===== src/rtl/rv_alu1_skid.sv =====
`default_nettype none
// ============================================================================
//  Module   : rv_alu1_skid
//  Purpose  : ALU operand stage behind a two-entry head/skid buffer, with
//             operand bypass and jump/branch target generation on the head.
//  Revision : 1.0
// ============================================================================
module rv_alu1_skid #(
   parameter int IADDR_SPACE_BITS = 32,
   parameter int NUM_FWD          = 2,
   parameter int CTRL_W           = 8
) (
   input  logic                          i_clk,
   input  logic                          i_reset_n,
   input  logic                          i_flush,
   input  logic                          i_valid,
   output logic                          o_ready,
   output logic                          o_valid,
   input  logic                          i_ready,
   input  logic [IADDR_SPACE_BITS-1:0]   i_pc,
   input  logic [IADDR_SPACE_BITS-1:0]   i_pc_next,
   input  logic [IADDR_SPACE_BITS-1:0]   i_ret_addr,
   input  logic [4:0]                    i_rs1,
   input  logic [4:0]                    i_rs2,
   input  logic [4:0]                    i_rd,
   input  logic [31:0]                   i_imm_i,
   input  logic [31:0]                   i_imm_j,
   input  logic [CTRL_W-1:0]             i_ctrl,
   input  logic [2:0]                    i_funct3,
   input  logic                          i_op1_pc,
   input  logic                          i_op1_zero,
   input  logic                          i_op2_i,
   input  logic                          i_op2_j,
   input  logic                          i_inst_jal,
   input  logic                          i_inst_jalr,
   input  logic                          i_inst_mret,
   input  logic                          i_inst_branch,
   input  logic                          i_inst_store,
   input  logic                          i_reg_write,
   input  logic                          i_to_trap,
   input  logic                          i_branch_pred,
   input  logic [31:0]                   i_reg1_data,
   input  logic [31:0]                   i_reg2_data,
   input  logic [NUM_FWD-1:0]            i_fwd_valid,
   input  logic [5*NUM_FWD-1:0]          i_fwd_rd,
   input  logic [32*NUM_FWD-1:0]         i_fwd_data,
   output logic [31:0]                   o_op1,
   output logic [31:0]                   o_op2,
   output logic [IADDR_SPACE_BITS-1:0]   o_pc_target,
   output logic [31:0]                   o_reg_data1,
   output logic [31:0]                   o_reg_data2,
   output logic [IADDR_SPACE_BITS-1:0]   o_pc,
   output logic [IADDR_SPACE_BITS-1:0]   o_pc_next,
   output logic [4:0]                    o_rs1,
   output logic [4:0]                    o_rs2,
   output logic [4:0]                    o_rd,
   output logic [CTRL_W-1:0]             o_ctrl,
   output logic [2:0]                    o_funct3,
   output logic                          o_store,
   output logic                          o_reg_write,
   output logic                          o_inst_branch,
   output logic                          o_to_trap,
   output logic                          o_branch_pred,
   output logic                          o_inst_jal_jalr
);

   localparam int A = IADDR_SPACE_BITS;

   localparam logic [1:0] c_h_keep    = 2'd0;
   localparam logic [1:0] c_h_from_in = 2'd1;
   localparam logic [1:0] c_h_from_s  = 2'd2;

   typedef struct packed {
      logic [A-1:0]      pc;
      logic [A-1:0]      pc_next;
      logic [A-1:0]      ret_addr;
      logic [4:0]        rs1;
      logic [4:0]        rs2;
      logic [4:0]        rd;
      logic [31:0]       imm_i;
      logic [31:0]       imm_j;
      logic [CTRL_W-1:0] ctrl;
      logic [2:0]        funct3;
      logic              op1_pc;
      logic              op1_zero;
      logic              op2_i;
      logic              op2_j;
      logic              jal;
      logic              jalr;
      logic              mret;
      logic              branch;
      logic              store;
      logic              reg_write;
      logic              to_trap;
      logic              branch_pred;
   } entry_t;

   entry_t     w_in;
   entry_t     r_h;
   entry_t     r_s;
   logic       r_h_vld;
   logic       r_s_vld;
   logic       r_ready;

   logic       w_xfer_in;
   logic       w_xfer_out;
   logic       w_h_free;
   logic       w_h_vld_nxt;
   logic       w_s_vld_nxt;
   logic       w_s_load;
   logic [1:0] w_h_sel;

   assign w_in = '{
      pc:        i_pc,
      pc_next:   i_pc_next,
      ret_addr:  i_ret_addr,
      rs1:       i_rs1,
      rs2:       i_rs2,
      rd:        i_rd,
      imm_i:     i_imm_i,
      imm_j:     i_imm_j,
      ctrl:      i_ctrl,
      funct3:    i_funct3,
      op1_pc:    i_op1_pc,
      op1_zero:  i_op1_zero,
      op2_i:     i_op2_i,
      op2_j:     i_op2_j,
      jal:       i_inst_jal,
      jalr:      i_inst_jalr,
      mret:      i_inst_mret,
      branch:    i_inst_branch,
      store:     i_inst_store,
      reg_write: i_reg_write,
      to_trap:   i_to_trap,
      branch_pred: i_branch_pred
   };

   assign w_xfer_in  = i_valid & r_ready;
   assign w_xfer_out = r_h_vld & i_ready;
   assign w_h_free   = ~r_h_vld | w_xfer_out;

   // Skid entry is always older than a new arrival, so it refills H first.
   always_comb begin
      w_h_vld_nxt = r_h_vld;
      w_s_vld_nxt = r_s_vld;
      w_h_sel     = c_h_keep;
      w_s_load    = 1'b0;
      if (w_h_free) begin
         if (r_s_vld) begin
            w_h_sel     = c_h_from_s;
            w_h_vld_nxt = 1'b1;
            w_s_load    = w_xfer_in;
            w_s_vld_nxt = w_xfer_in;
         end else begin
            w_h_sel     = w_xfer_in ? c_h_from_in : c_h_keep;
            w_h_vld_nxt = w_xfer_in;
         end
      end else if (w_xfer_in) begin
         w_s_load    = 1'b1;
         w_s_vld_nxt = 1'b1;
      end
      if (i_flush) begin
         w_h_vld_nxt = 1'b0;
         w_s_vld_nxt = 1'b0;
         w_h_sel     = c_h_keep;
         w_s_load    = 1'b0;
      end
   end

   always_ff @(posedge i_clk or negedge i_reset_n) begin
      if (!i_reset_n) begin
         r_h     <= '0;
         r_s     <= '0;
         r_h_vld <= 1'b0;
         r_s_vld <= 1'b0;
         r_ready <= 1'b1;
      end else begin
         r_h_vld <= w_h_vld_nxt;
         r_s_vld <= w_s_vld_nxt;
         r_ready <= ~w_s_vld_nxt;
         if (w_h_sel == c_h_from_in) begin
            r_h <= w_in;
         end else if (w_h_sel == c_h_from_s) begin
            r_h <= r_s;
         end
         if (w_s_load) begin
            r_s <= w_in;
         end
      end
   end

   // Bypass network: evaluated on the head every cycle.
   logic [4:0]  w_fwd_rd   [NUM_FWD];
   logic [31:0] w_fwd_data [NUM_FWD];

   for (genvar k = 0; k < NUM_FWD; k++) begin : g_fwd
      assign w_fwd_rd[k]   = i_fwd_rd[5*k +: 5];
      assign w_fwd_data[k] = i_fwd_data[32*k +: 32];
   end

   logic [31:0] w_rs1_val;
   logic [31:0] w_rs2_val;

   // Walk channels high to low so the lowest matching index wins.
   always_comb begin
      w_rs1_val = i_reg1_data;
      w_rs2_val = i_reg2_data;
      for (int k = NUM_FWD - 1; k >= 0; k--) begin
         if (i_fwd_valid[k] && (w_fwd_rd[k] == r_h.rs1) && (r_h.rs1 != 5'd0)) begin
            w_rs1_val = w_fwd_data[k];
         end
         if (i_fwd_valid[k] && (w_fwd_rd[k] == r_h.rs2) && (r_h.rs2 != 5'd0)) begin
            w_rs2_val = w_fwd_data[k];
         end
      end
   end

   logic [A-1:0] w_jalr_sum;
   logic [A-1:0] w_rel_sum;

   assign w_jalr_sum = w_rs1_val[A-1:0] + r_h.imm_i[A-1:0];
   assign w_rel_sum  = r_h.pc + r_h.imm_j[A-1:0];

   always_comb begin
      if (r_h.mret) begin
         o_pc_target = r_h.ret_addr;
      end else if (r_h.jalr) begin
         o_pc_target = {w_jalr_sum[A-1:1], 1'b0};
      end else begin
         o_pc_target = w_rel_sum;
      end
   end

   always_comb begin
      if (r_h.op1_pc) begin
         o_op1 = 32'(r_h.pc);
      end else if (r_h.op1_zero) begin
         o_op1 = 32'd0;
      end else begin
         o_op1 = w_rs1_val;
      end
      if (r_h.op2_i) begin
         o_op2 = r_h.imm_i;
      end else if (r_h.op2_j) begin
         o_op2 = r_h.imm_j;
      end else begin
         o_op2 = w_rs2_val;
      end
   end

   assign o_ready     = r_ready;
   assign o_valid     = r_h_vld;
   assign o_reg_data1 = w_rs1_val;
   assign o_reg_data2 = w_rs2_val;
   assign o_pc        = r_h.pc;
   assign o_pc_next   = r_h.pc_next;
   assign o_rs1       = r_h.rs1;
   assign o_rs2       = r_h.rs2;
   assign o_ctrl      = r_h.ctrl;
   assign o_funct3    = r_h.funct3;

   // Flags and rd are qualified so a stale head cannot cause side effects.
   assign o_rd            = r_h_vld ? r_h.rd : 5'd0;
   assign o_store         = r_h_vld & r_h.store;
   assign o_reg_write     = r_h_vld & r_h.reg_write;
   assign o_inst_branch   = r_h_vld & r_h.branch;
   assign o_to_trap       = r_h_vld & r_h.to_trap;
   assign o_branch_pred   = r_h_vld & r_h.branch_pred;
   assign o_inst_jal_jalr = r_h_vld & (r_h.jal | r_h.jalr | r_h.mret);

endmodule
`default_nettype wire


===== config.mk =====
export PLATFORM = asap7
export DESIGN_NAME = rv_alu1_skid
export DESIGN_NICKNAME = d
export VERILOG_FILES = /design/src/rtl/rv_alu1_skid.sv
export SDC_FILE = /design/constraint.sdc
export NUM_CORES = 1
export LEC_CHECK = 0
export ABC_AREA = 1
export BUFFER_PORTS_ARGS = -buffer_cell BUFx2_ASAP7_75t_R
export CORE_ASPECT_RATIO = 0.8
export CORE_MARGIN = 1.2
export CORE_UTILIZATION = 58
export CORNER = TC
export DETAILED_ROUTE_END_ITERATION = 7
export PLACE_DENSITY_LB_ADDON = 0.12
export SLEW_MARGIN = 5
export SYNTH_ARGS = -nofsm -noshare
export SYNTH_HDL_FRONTEND = slang
export SYNTH_SLANG_ARGS = --single-unit
export TNS_END_PERCENT = 30

===== constraint.sdc =====
# times in ps, capacitances in fF
create_clock -name i_clk -period 680 [get_ports i_clk]
set_input_delay 34 -clock i_clk [delete_from_list [all_inputs] [get_ports i_clk]]
set_output_delay 34 -clock i_clk [all_outputs]
set_load 10 [all_outputs]

===== asap7_excerpts/config.mk =====
# Excerpt of asap7/config.mk
# A value set with ?= is a default, which the design's own settings replace.
export DONT_USE_CELLS          = *x1p*_ASAP7* *xp*_ASAP7*
export DONT_USE_CELLS          += SDF* ICG*
export IO_PLACER_H             ?= M4
export IO_PLACER_V             ?= M5
export PLACE_DENSITY ?= 0.60
export MIN_ROUTING_LAYER       ?= M2
export MIN_CLK_ROUTING_LAYER   ?= M4
export MAX_ROUTING_LAYER       ?= M7

===== asap7_excerpts/tech.lef =====
# Excerpt of asap7/lef/asap7_tech_1x_201209.lef
LAYER M2
  TYPE ROUTING ;
  DIRECTION HORIZONTAL ;
  WIDTH 0.018 ;
  PITCH 0.045 0.036 ;
END M2
LAYER M3
  TYPE ROUTING ;
  DIRECTION VERTICAL ;
  PITCH 0.036 ;
  WIDTH 0.018 ;
END M3
LAYER M4
  TYPE ROUTING ;
  DIRECTION HORIZONTAL ;
  PITCH 0.048 ;
  WIDTH 0.024 ;
END M4
LAYER M5
  TYPE ROUTING ;
  DIRECTION VERTICAL ;
  PITCH 0.048 ;
  WIDTH 0.024 ;
END M5
LAYER M6
  TYPE ROUTING ;
  DIRECTION HORIZONTAL ;
  PITCH 0.064 ;
  WIDTH 0.032 ;
END M6
LAYER M7
  TYPE ROUTING ;
  DIRECTION VERTICAL ;
  PITCH 0.064 ;
  WIDTH 0.032 ;
  TYPE ROUTING ;
  DIRECTION VERTICAL ;
END M7
# Excerpt of asap7/lef/asap7sc7p5t_28_R_1x_220121a.lef
SITE asap7sc7p5t
  CLASS CORE ;
  SIZE 0.054 BY 0.270 ;
END asap7sc7p5t

===== asap7_excerpts/setRC.tcl =====
# Excerpt of asap7/setRC.tcl
# Resistance in kohm and capacitance in fF, per um of wire. Final timing uses extracted values instead.
set_layer_rc -layer M2 -resistance 4.62311E-02 -capacitance 1.84542E-01
set_layer_rc -layer M3 -resistance 3.63251E-02 -capacitance 1.53955E-01
set_layer_rc -layer M4 -resistance 2.03083E-02 -capacitance 1.89434E-01
set_layer_rc -layer M5 -resistance 1.93005E-02 -capacitance 1.71593E-01
set_layer_rc -layer M6 -resistance 1.18619E-02 -capacitance 1.76146E-01
set_layer_rc -layer M7 -resistance 1.25311E-02 -capacitance 1.47030E-01
set_wire_rc -signal -resistance 3.23151E-02 -capacitance 1.73323E-01
set_wire_rc -clock -resistance 5.13971E-02 -capacitance 1.44549E-01

===== asap7_excerpts/cells.lib =====
/* Excerpt of the cell library that the flow read, with its values unchanged. Cells: for some kinds
   of gate, the type with the most total area after synthesis. Some cells of the worst setup path
   after synthesis are included. Some of that path's arcs have their delay table, with only the
   index points near the path's slews and loads. Of an arc's conditions, only those that set its
   delay on the path are kept. Further tables are examples, with their first few index points only.
   All files have the units and conditions of the first. Other cells, attributes and tables are
   omitted. */
/* asap7/lib/NLDM/asap7sc7p5t_AO_RVT_TT_nldm_211120.lib.gz */
library (asap7sc7p5t_AO_RVT_TT_nldm_211120) {
  delay_model : table_lookup;
  capacitive_load_unit (1,ff);
  leakage_power_unit : "1pW";
  time_unit : "1ps";
  voltage_unit : "1V";
  nom_temperature : 25;
  nom_voltage : 0.7;
  operating_conditions (PVT_0P7V_25C) {
    process : 1;
    temperature : 25;
    voltage : 0.7;
  }
  cell (AOI22x1_ASAP7_75t_R) {
    area : 0.1458;
    leakage_power () {
      value : 176.342;
    }
    pin (Y) {
      direction : output;
      function : "(!A1 * !B1) + (!A1 * !B2) + (!A2 * !B1) + (!A2 * !B2)";
      max_capacitance : 46.08;
    }
    pin (A1) {
      direction : input;
      capacitance : 1.07125;
      rise_capacitance : 1.07125;
      fall_capacitance : 1.05369;
    }
    pin (A2) {
      direction : input;
      capacitance : 1.20547;
      rise_capacitance : 1.20541;
      fall_capacitance : 1.20547;
    }
    pin (B1) {
      direction : input;
      capacitance : 0.977455;
      rise_capacitance : 0.977455;
      fall_capacitance : 0.976512;
    }
    pin (B2) {
      direction : input;
      capacitance : 1.12135;
      rise_capacitance : 1.10734;
      fall_capacitance : 1.12135;
    }
  }
}
/* asap7/lib/NLDM/asap7sc7p5t_OA_RVT_TT_nldm_211120.lib.gz */
library (asap7sc7p5t_OA_RVT_TT_nldm_211120) {
  lu_table_template (delay_template_7x7_x1) {
    variable_1 : input_net_transition;
    variable_2 : total_output_net_capacitance;
  }
  cell (OA21x2_ASAP7_75t_R) {
    area : 0.10206;
    leakage_power () {
      value : 177.822;
    }
    pin (Y) {
      direction : output;
      function : "(A1 * B) + (A2 * B)";
      max_capacitance : 92.16;
    }
    pin (A1) {
      direction : input;
      capacitance : 0.554684;
      rise_capacitance : 0.547145;
      fall_capacitance : 0.554684;
    }
    pin (A2) {
      direction : input;
      capacitance : 0.584891;
      rise_capacitance : 0.583924;
      fall_capacitance : 0.584891;
    }
    pin (B) {
      direction : input;
      capacitance : 0.572654;
      rise_capacitance : 0.572654;
      fall_capacitance : 0.565111;
    }
  }
  cell (OAI21x1_ASAP7_75t_R) {
    area : 0.11664;
    pin (Y) {
      direction : output;
      function : "(!A1 * !A2) + (!B)";
      max_capacitance : 46.08;
      timing () {
        related_pin : "A2";
        timing_sense : negative_unate;
        timing_type : combinational;
        cell_fall (delay_template_7x7_x1) {
          index_1 ("10, 20, 40");
          index_2 ("1.44, 2.88, 5.76");
          values ( \
            "11.2579, 15.4091, 23.6117", \
            "13.4981, 17.8524, 26.0543", \
            "16.9359, 21.9755, 30.9006" \
          );
        }
      }
    }
    pin (A1) {
      direction : input;
      capacitance : 1.1124;
      rise_capacitance : 1.1124;
      fall_capacitance : 1.09705;
    }
    pin (A2) {
      direction : input;
      capacitance : 0.952497;
      rise_capacitance : 0.952497;
      fall_capacitance : 0.952422;
    }
    pin (B) {
      direction : input;
      capacitance : 1.25069;
      rise_capacitance : 1.24855;
      fall_capacitance : 1.25069;
    }
  }
}
/* asap7/lib/NLDM/asap7sc7p5t_SEQ_RVT_TT_nldm_220123.lib */
library (asap7sc7p5t_SEQ_RVT_TT_nldm_220123) {
  lu_table_template (delay_template_7x7) {
    variable_1 : input_net_transition;
    variable_2 : total_output_net_capacitance;
  }
  power_lut_template (passive_power_template_7x1) {
    variable_1 : input_transition_time;
  }
  cell (DFFASRHQNx1_ASAP7_75t_R) {
    area : 0.37908;
    leakage_power () {
      value : 288.555;
    }
    pin (QN) {
      direction : output;
      function : "IQN";
      max_capacitance : 46.08;
      timing () {
        related_pin : "CLK";
        timing_sense : non_unate;
        timing_type : rising_edge;
        cell_fall (delay_template_7x7) {
          index_1 ("5, 10, 20");
          index_2 ("2.88, 5.76");
          values ( \
            "67.2161, 80.6453", \
            "68.9454, 82.3745", \
            "72.3062, 85.7377" \
          );
        }
      }
    }
    pin (CLK) {
      direction : input;
      capacitance : 0.462899;
      rise_capacitance : 0.462899;
      fall_capacitance : 0.461096;
      internal_power () {
        when : "(!D * !RESETN * !SETN * !QN)";
        rise_power (passive_power_template_7x1) {
          index_1 ("5, 10");
          values ( \
            "0.267014, 0.264108" \
          );
        }
      }
    }
    pin (D) {
      direction : input;
      capacitance : 0.561679;
      rise_capacitance : 0.561679;
      fall_capacitance : 0.558755;
    }
    pin (RESETN) {
      direction : input;
      capacitance : 0.73979;
      rise_capacitance : 0.73979;
      fall_capacitance : 0.737324;
    }
    pin (SETN) {
      direction : input;
      capacitance : 1.07945;
      rise_capacitance : 1.07724;
      fall_capacitance : 1.07945;
    }
    ff (IQN,IQNN) {
      clear : "!SETN";
      clocked_on : "CLK";
      next_state : "!D";
      preset : "!RESETN";
    }
  }
}
/* asap7/lib/NLDM/asap7sc7p5t_SIMPLE_RVT_TT_nldm_211120.lib.gz */
library (asap7sc7p5t_SIMPLE_RVT_TT_nldm_211120) {
  lu_table_template (delay_template_7x7_x1) {
    variable_1 : input_net_transition;
    variable_2 : total_output_net_capacitance;
  }
  cell (FAx1_ASAP7_75t_R) {
    area : 0.20412;
    pin (CON) {
      direction : output;
      function : "(!A * !B) + (!A * !CI) + (!B * !CI)";
      max_capacitance : 46.08;
      timing () {
        related_pin : "A";
        timing_sense : negative_unate;
        timing_type : combinational;
        when : "(!B * CI)";
        cell_fall (delay_template_7x7_x1) {
          index_1 ("40, 80");
          index_2 ("0.72, 1.44, 2.88");
          values ( \
            "22.7985, 27.4998, 36.1978", \
            "28.7793, 34.4601, 44.5073" \
          );
        }
      }
    }
    pin (SN) {
      direction : output;
      function : "(A * B * !CI) + (A * !B * CI) + (!A * B * CI) + (!A * !B * !CI)";
      max_capacitance : 46.08;
    }
    pin (A) {
      direction : input;
      capacitance : 1.82696;
      rise_capacitance : 1.82329;
      fall_capacitance : 1.82696;
    }
    pin (B) {
      direction : input;
      capacitance : 1.99671;
      rise_capacitance : 1.99586;
      fall_capacitance : 1.99671;
    }
    pin (CI) {
      direction : input;
      capacitance : 1.49446;
      rise_capacitance : 1.4923;
      fall_capacitance : 1.49446;
    }
  }
  cell (NAND2x1_ASAP7_75t_R) {
    area : 0.08748;
    leakage_power () {
      value : 91.2355;
    }
    pin (Y) {
      direction : output;
      function : "(!A) + (!B)";
      max_capacitance : 46.08;
    }
    pin (A) {
      direction : input;
      capacitance : 0.990183;
      rise_capacitance : 0.990183;
      fall_capacitance : 0.953971;
    }
    pin (B) {
      direction : input;
      capacitance : 0.990331;
      rise_capacitance : 0.988843;
      fall_capacitance : 0.990331;
    }
  }
  cell (NAND3x1_ASAP7_75t_R) {
    area : 0.16038;
    pin (Y) {
      direction : output;
      function : "(!A) + (!B) + (!C)";
      max_capacitance : 46.08;
      timing () {
        related_pin : "C";
        timing_sense : negative_unate;
        timing_type : combinational;
        cell_rise (delay_template_7x7_x1) {
          index_1 ("40, 80, 160");
          index_2 ("0.72, 1.44, 2.88");
          values ( \
            "26.6235, 30.1082, 36.1532", \
            "36.7988, 41.532, 49.5741", \
            "51.4997, 57.6009, 69.02" \
          );
        }
      }
    }
    pin (A) {
      direction : input;
      capacitance : 1.29358;
      rise_capacitance : 1.29249;
      fall_capacitance : 1.29358;
    }
    pin (B) {
      direction : input;
      capacitance : 1.26033;
      rise_capacitance : 1.26033;
      fall_capacitance : 1.20717;
    }
    pin (C) {
      direction : input;
      capacitance : 1.208;
      rise_capacitance : 1.208;
      fall_capacitance : 1.14982;
    }
  }
  cell (NOR2x2_ASAP7_75t_R) {
    area : 0.1458;
    pin (Y) {
      direction : output;
      function : "(!A * !B)";
      max_capacitance : 92.16;
      timing () {
        related_pin : "A";
        timing_sense : negative_unate;
        timing_type : combinational;
        cell_rise (delay_template_7x7_x1) {
          index_1 ("10, 20, 40");
          index_2 ("2.88, 5.76");
          values ( \
            "13.8412, 19.5567", \
            "16.5588, 22.3175", \
            "20.3832, 27.1956" \
          );
        }
      }
    }
    pin (A) {
      direction : input;
      capacitance : 1.93079;
      rise_capacitance : 1.86264;
      fall_capacitance : 1.93079;
    }
    pin (B) {
      direction : input;
      capacitance : 2.05083;
      rise_capacitance : 2.05083;
      fall_capacitance : 2.04352;
    }
  }
}

Word level (Yosys, flattened, before mapping)
Cells that the tools add are included.

storage, ports and cells
  flip-flop bits (word level) = 399
  output and inout port bits = 258
  logic and storage cells = 107

cells by class
  add/subtract/negate cells = 2
  equality and inequality tests = 6
  muxes and demuxes = 27
  bitwise logic cells = 13
  reductions and logical operators = 12

operators with widths
  operator                                                               count
  198-bit 2-to-1 mux                                                     2
  32-bit 2-to-1 mux                                                      10
  32-bit adder                                                           2
  5-bit equality test                                                    4
  1-bit 2-to-1 mux                                                       11
  5-bit nonzero test                                                     2
  1-bit AND                                                              8
  1-bit logical AND                                                      8
  2-bit 2-to-1 mux                                                       3
  5-bit 2-to-1 mux                                                       1
  2-bit nonzero test                                                     2
  1-bit OR                                                               3
  2-bit by 1-bit equality test with 1-bit output, second input constant  1
  2-bit equality test, second input constant                             1
  1-bit inverter                                                         2

Depth between registers and ports, before layout
  depth after elaboration = 8
  mapped depth = 21
  mapped depth without buffers = 20

Worst setup path before layout
Ideal clock, no wire load.

  path type = reg2out
  start = register r_h (netlist bit o_rs1[3])
  end = output o_pc_target[24]
  arrival = 511.8 ps
  slack = 134.2 ps
  cell stages (with the launch flop) = 19
  buffers on the path = 2
  cells stage by stage = DFFASRHQNx1 -> NAND3x1 -> NOR2x1 -> NOR2x2 -> NAND2x2 -> BUFx4f -> BUFx6f -> AND2x2 -> OAI22x1 -> FAx1 -> NAND3x1 -> AOI21x1 -> INVx1 -> OAI21x1 -> NAND3x1 -> NAND2x1 -> AOI21x1 -> NAND2x1 -> AOI21x1

between the ends
  cells in the longest elaborated chain, start to end = 8

ends and longest elaborated chain
  what                             line  RTL
  start: declaration               99    entry_t r_h;
  start signal: assignment         182   r_h <= w_in;
  start signal: assignment         184   r_h <= r_s;
  5-bit equality test              209   if (i_fwd_valid[k] && (w_fwd_rd[k] == r_h.rs1) && (r_h.rs1 != 5'd0)) begin
  1-bit logical AND (2 in series)  209
  32-bit 2-to-1 mux                209
  32-bit 2-to-1 mux *              209
  32-bit adder *                   221   assign w_jalr_sum = w_rs1_val[A-1:0] + r_h.imm_i[A-1:0];
  32-bit 2-to-1 mux *              227   end else if (r_h.jalr) begin
  32-bit 2-to-1 mux *              225   if (r_h.mret) begin
  end: declaration                 49    output logic [IADDR_SPACE_BITS-1:0] o_pc_target,

Every way passes the cells marked *; elsewhere a longest branch is shown, timed or not.

Worst setup path after layout
  start = register r_h (netlist bit o_rs1[3])
  end = output o_pc_target[27]

Same word-level chain as after synthesis.

The excerpt's cells in the synthesized netlist
cells by type
  library cell      count  area of all instances (µm²)
  DFFASRHQNx1       399    151.253
  NAND2x1           488    42.690
  OA21x2            404    41.232
  AOI22x1           178    25.952
  OAI21x1           136    15.863
  NAND3x1           10     1.604
  NOR2x2            6      0.875
  FAx1              2      0.408
  other types (35)  1,630  137.475
  total             3,253  417.352

Worst setup path after synthesis, arc by arc
Ideal clock, no wire load.

start of the path
  path type = reg2out
  launch clock arrival = 0.0 ps

arcs
  library cell  pins     edge in and out  input transition (ps)  fanout  output load (fF)  arc delay (ps)  output arrival (ps)
  DFFASRHQNx1   CLK->QN  rise->fall       0.0                    4       4.79              74.4            74.4
  NAND3x1       C->Y     fall->rise       50.3                   1       1.02              30.8            105.2
  NOR2x1        B->Y     rise->fall       30.2                   2       3.86              26.5            131.7
  NOR2x2        A->Y     fall->rise       33.0                   3       4.44              22.6            154.2
  NAND2x2       A->Y     rise->fall       26.8                   7       5.90              19.1            173.3
  BUFx4f        A->Y     fall->fall       25.1                   10      6.83              28.5            201.8
  BUFx6f        A->Y     fall->fall       16.3                   10      8.28              23.8            225.7
  AND2x2        B->Y     fall->fall       14.2                   1       1.21              21.7            247.4
  OAI22x1       A2->Y    fall->rise       9.3                    4       4.37              26.3            273.7
  FAx1          A->CON   rise->fall       51.4                   2       1.78              31.6            305.3
  NAND3x1       B->Y     fall->rise       46.0                   3       2.81              35.4            340.8
  AOI21x1       A2->Y    rise->fall       40.2                   3       2.46              20.4            361.2
  INVx1         A->Y     fall->rise       25.0                   2       1.52              17.0            378.2
  OAI21x1       A2->Y    rise->fall       19.8                   4       3.83              20.5            398.7
  NAND3x1       A->Y     fall->rise       31.9                   2       2.28              25.5            424.2
  NAND2x1       B->Y     rise->fall       34.9                   1       0.96              13.5            437.7
  AOI21x1       A2->Y    fall->rise       15.5                   1       0.99              14.1            451.8
  NAND2x1       B->Y     rise->fall       21.8                   1       0.96              11.5            463.3
  AOI21x1       A2->Y    fall->rise       13.1                   1       10.00             48.5            511.8

at the end point
  arrival = 511.8 ps
  required time = 646.0 ps
  slack = 134.2 ps

==> flow_metrics.py <==
metrics = {
    "status": {
        "status": "finished with violations",
        "violations": "setup timing",
    },
    "hold_path": {
        "hold_path_class": "in2reg",
        "hold_start": "i_imm_i[1]",
    },
    "drt": {
        "vias_per_cell": 7.28,
        "drtAntennaViolNets": 0,
        "drt_iter0_markers": 694,
        "wl_per_cell_um": 2.50,
        "routed_wl_um": 12600,
        "dr.pass1.iters": 4,
        "vias": 36699,
        "route.detailed.drc": 0,
    },
    "place": {
        "routabilityCongestion": 0.644,
        "post-dp-hpwl_um": 9060,
        "post-place-cells": 4234,
        "portBuffers": 600,
        "place_ws_ps": 59.2,
    },
    "global_route": {
        "grt_util_all_layers_pct": 17.0,
        "use_m2_pct": 38.8,
        "m4_usage_pct": 5.64,
        "grt_pass1_wl_um": 18500,
        "grt_pass1_vias": 32661,
        "grt_max_degree": 123,
        "grt_overflow_total": 0,
        "grt_use_m3_pct": 34.9,
        "grt.busiest_layer": "M2",
    },
    "synthesis": {
        "synth_cells": 3253,
        "yosysTopAreaCell": "DFFASRHQNx1",
        "syn_area_um2": 417,
        "synth.top_cell.area_share_pct": 36.2,
        "ys_seq_area_share_pct": 36.2,
        "synth_area_per_cell_um2": 0.128,
        "synth.distinct_cells": 43,
        "synth.area.top_cells": "DFFASRHQNx1, NAND2x1, OA21x2, AOI22x1, INVx1",
        "async_flop_share_pct": 100,
        "ys_seq_elements": 399,
        "synth_warnings": 1,
        "ys.flop_type": "DFFASRHQNx1",
    },
    "final_layout": {
        "n_antenna_cell": 0,
        "fin_nets": 5147,
        "num-fill-cells": 3791,
        "final_cells": 5038,
        "area_delta_synth_final_pct": 29.1,
        "drive_gt1_share_pct": 43.6,
        "most-common-layout-cells": "BUFx2, NAND2x1, INVx1",
        "layout_commonest_cell": "BUFx2",
    },
    "floorplan": {
        "num_rows": 88,
        "die_h_um": 26.4,
        "die-area_um2": 855,
        "fp.coreArea_um2": 711,
        "start_util_pct": 58.7,
        "num_io_pins": 601,
        "die_w_um": 32.4,
    },
    "pwr": {
        "vdd_drop_max_uv": 4430,
        "power_density_nw_per_um2": 7250,
        "leakage_uw": 0.410,
        "power_uw": 3910,
    },
    "critical_path": {
        "path_class": "reg2out",
        "arrival_ps": 651,
        "critPathSlowestCell": "DFFASRHQNx1",
        "crit_required_ps": 646,
        "crit_fanout": 7,
        "crit_chain": "BUFx3 -> INVx3 -> NAND2x2 -> NAND3x1 -> NOR2x2 -> NAND2x2 -> BUFx6f -> BUFx12f -> AND2x2 -> OAI21x1 -> XOR2x2 -> NOR2x1 -> NAND2x1 -> INVx1 -> NAND2x1 -> NOR2x1 -> INVx1 -> OAI21x1 -> AOI21x1 -> AOI21x1 -> AOI21x1 -> BUFx6f",
        "crit_top_cell": "AOI21x1",
        "crit_path_end_kind": "output port",
        "start_kind": "flop",
        "r2r_slack_ps": 161,
        "cp-startpoint": "o_rs1[3]$_DFFE_PN0P_",
        "rr_startpoint": "o_valid$_DFFE_PN0P_",
        "slowest_delay_ps": 68,
    },
    "clocking": {
        "cts_buffer_depth": 3,
        "clkTransAtPathRegs_ps": 18,
        "root_buffer": "BUFx8",
        "cts_made_buffers": 22,
        "cts_tree": "built",
        "clock-sinks": 399,
        "htree_levels": 1,
        "clk_latency_ps": 99,
    },
    "sta": {
        "fin_crit_sh_pct": 101,
        "fmax_ghz": 1.46,
        "timing_hold_violations_final": 0,
        "maxSlewViolCount": 0,
        "final.setup.tns_ps": -16.3,
        "fin_skew_ps": 11.2,
        "max_slew_margin_pct": 10.2,
        "setup_ws_ps": -5.08,
        "worst_pin_slew_ps": 287,
        "layout_min_cycle_time_ps": 685,
        "rsz0062_at_grt": "yes",
        "setup_viol": 6,
    },
    "job": {
        "maxCapViolCount": 0,
    },
}
==> synth_stat cells, drive strengths merged (3+ instances only) <==
cell       count
NAND2        492
INV          462
OA21         404
DFFASRHQN    399
BUF          281
NOR2         229
AOI22        178
AO21         174
OAI21        136
AND2         112
AOI21        105
AO22          92
XOR2          74
OAI22         40
XNOR2         17
NAND3         11
NOR3          11
AND3           6
OR3            6
AO221          5
OA211          3
==> state kept, by name (all words and copies together), names as in the netlist <==
name and flops:
r_s 198, r_h 113, o_pc 32, o_pc_next 32, o_ctrl 8, o_rs1 5
o_rs2 5, o_funct3 3, o_ready 1, o_valid 1, r_s_vld 1
==> through the flow <==
step	hold WS (ps)	util [%]	instance area [µm²]
2_1_floorplan	7.33	-	435
3_3_place_gp	38.5	66.0	469
3_5_place_dp	35.9	66.0	469
4_1_cts	0.234	75.1	534
5_1_grt	3.47	75.8	539
6_report	2.88	75.8	539
==> critical path: cells and delay by family (launching register included) <==
family          cells  cell delay (ps)
compound gates      5               80
buf+inv             7              144
simple gates        9              201
flops               1               68
xor+xnor            1               46
==> power by group <==
part	internal (µW)	leakage, µW	switching [µW]
sequential	894	0.0738	184
clock	247	0.0132	261
combinational	906	0.323	1420
==> final cells by class <==
| cell class | instances | area, µm² | area share (%) |
|---|---|---|---|
| repair buffers | 1405 | 108 | 20.1 |
| well taps | 221 | 6.44 | 1.20 |
| clock buffers | 30 | 7.74 | 1.44 |
| multi-input cells | 2112 | 225 | 41.8 |
| repair inverters | 1 | 0.0875 | 0.0162 |
| flip-flops and latches | 399 | 151 | 28.1 |
| tie cells | 399 | 17.5 | 3.24 |
| inverters | 462 | 20.6 | 3.82 |
| clock inverters | 9 | 1.60 | 0.298 |
==> final timing paths <==
path / to / cells past startpoint
worst min-delay path: r_h[56]$_DFFE_PN0P_ / 5
min in group asynchronous: r_s[81]$_DFFE_PN0P_ / 5
worst max-delay path: o_pc_target[27] / 22
worst min register to register: r_h[10]$_DFFE_PN0P_ / 1
worst max register to register: r_s[51]$_DFFE_PN0P_ / 7
max in group asynchronous: r_s[39]$_DFFE_PN0P_ / 6
==> timing repair <==
item | 4_1_cts | 5_1_grt
setup buffers | 26 | 34
hold endpoints to repair | 476 | 3
pin swaps | 39 | 45
endpoints found under the setup margin | 24 | 25
cloned | 5 | 3
hold buffers | 696 | 2
==> routing by layer <==
layer  vias to the layer above  wire (µm)
M6                           0          1
M5                           4        536
M7                           -          0
M4                         472       2020
M2                       19901       3930
M3                        3076       6120
M1                       13246          -
==> cells by family after synthesis <==
kind of cell             count (synthesis)  share of synthesized area (%)
XOR/XNOR                                91                           3.50
buffers and inverters                  743                           10.0
other                                    1                         0.0105
flip-flops                             399                           36.2
adder cells (fa/ha/maj)                  3                          0.129
AO/OA/AOI/OAI                         1142                           31.2
AND/OR/NAND/NOR                        874                           18.9
No activity file was read; power rests on OpenSTA's default activity.
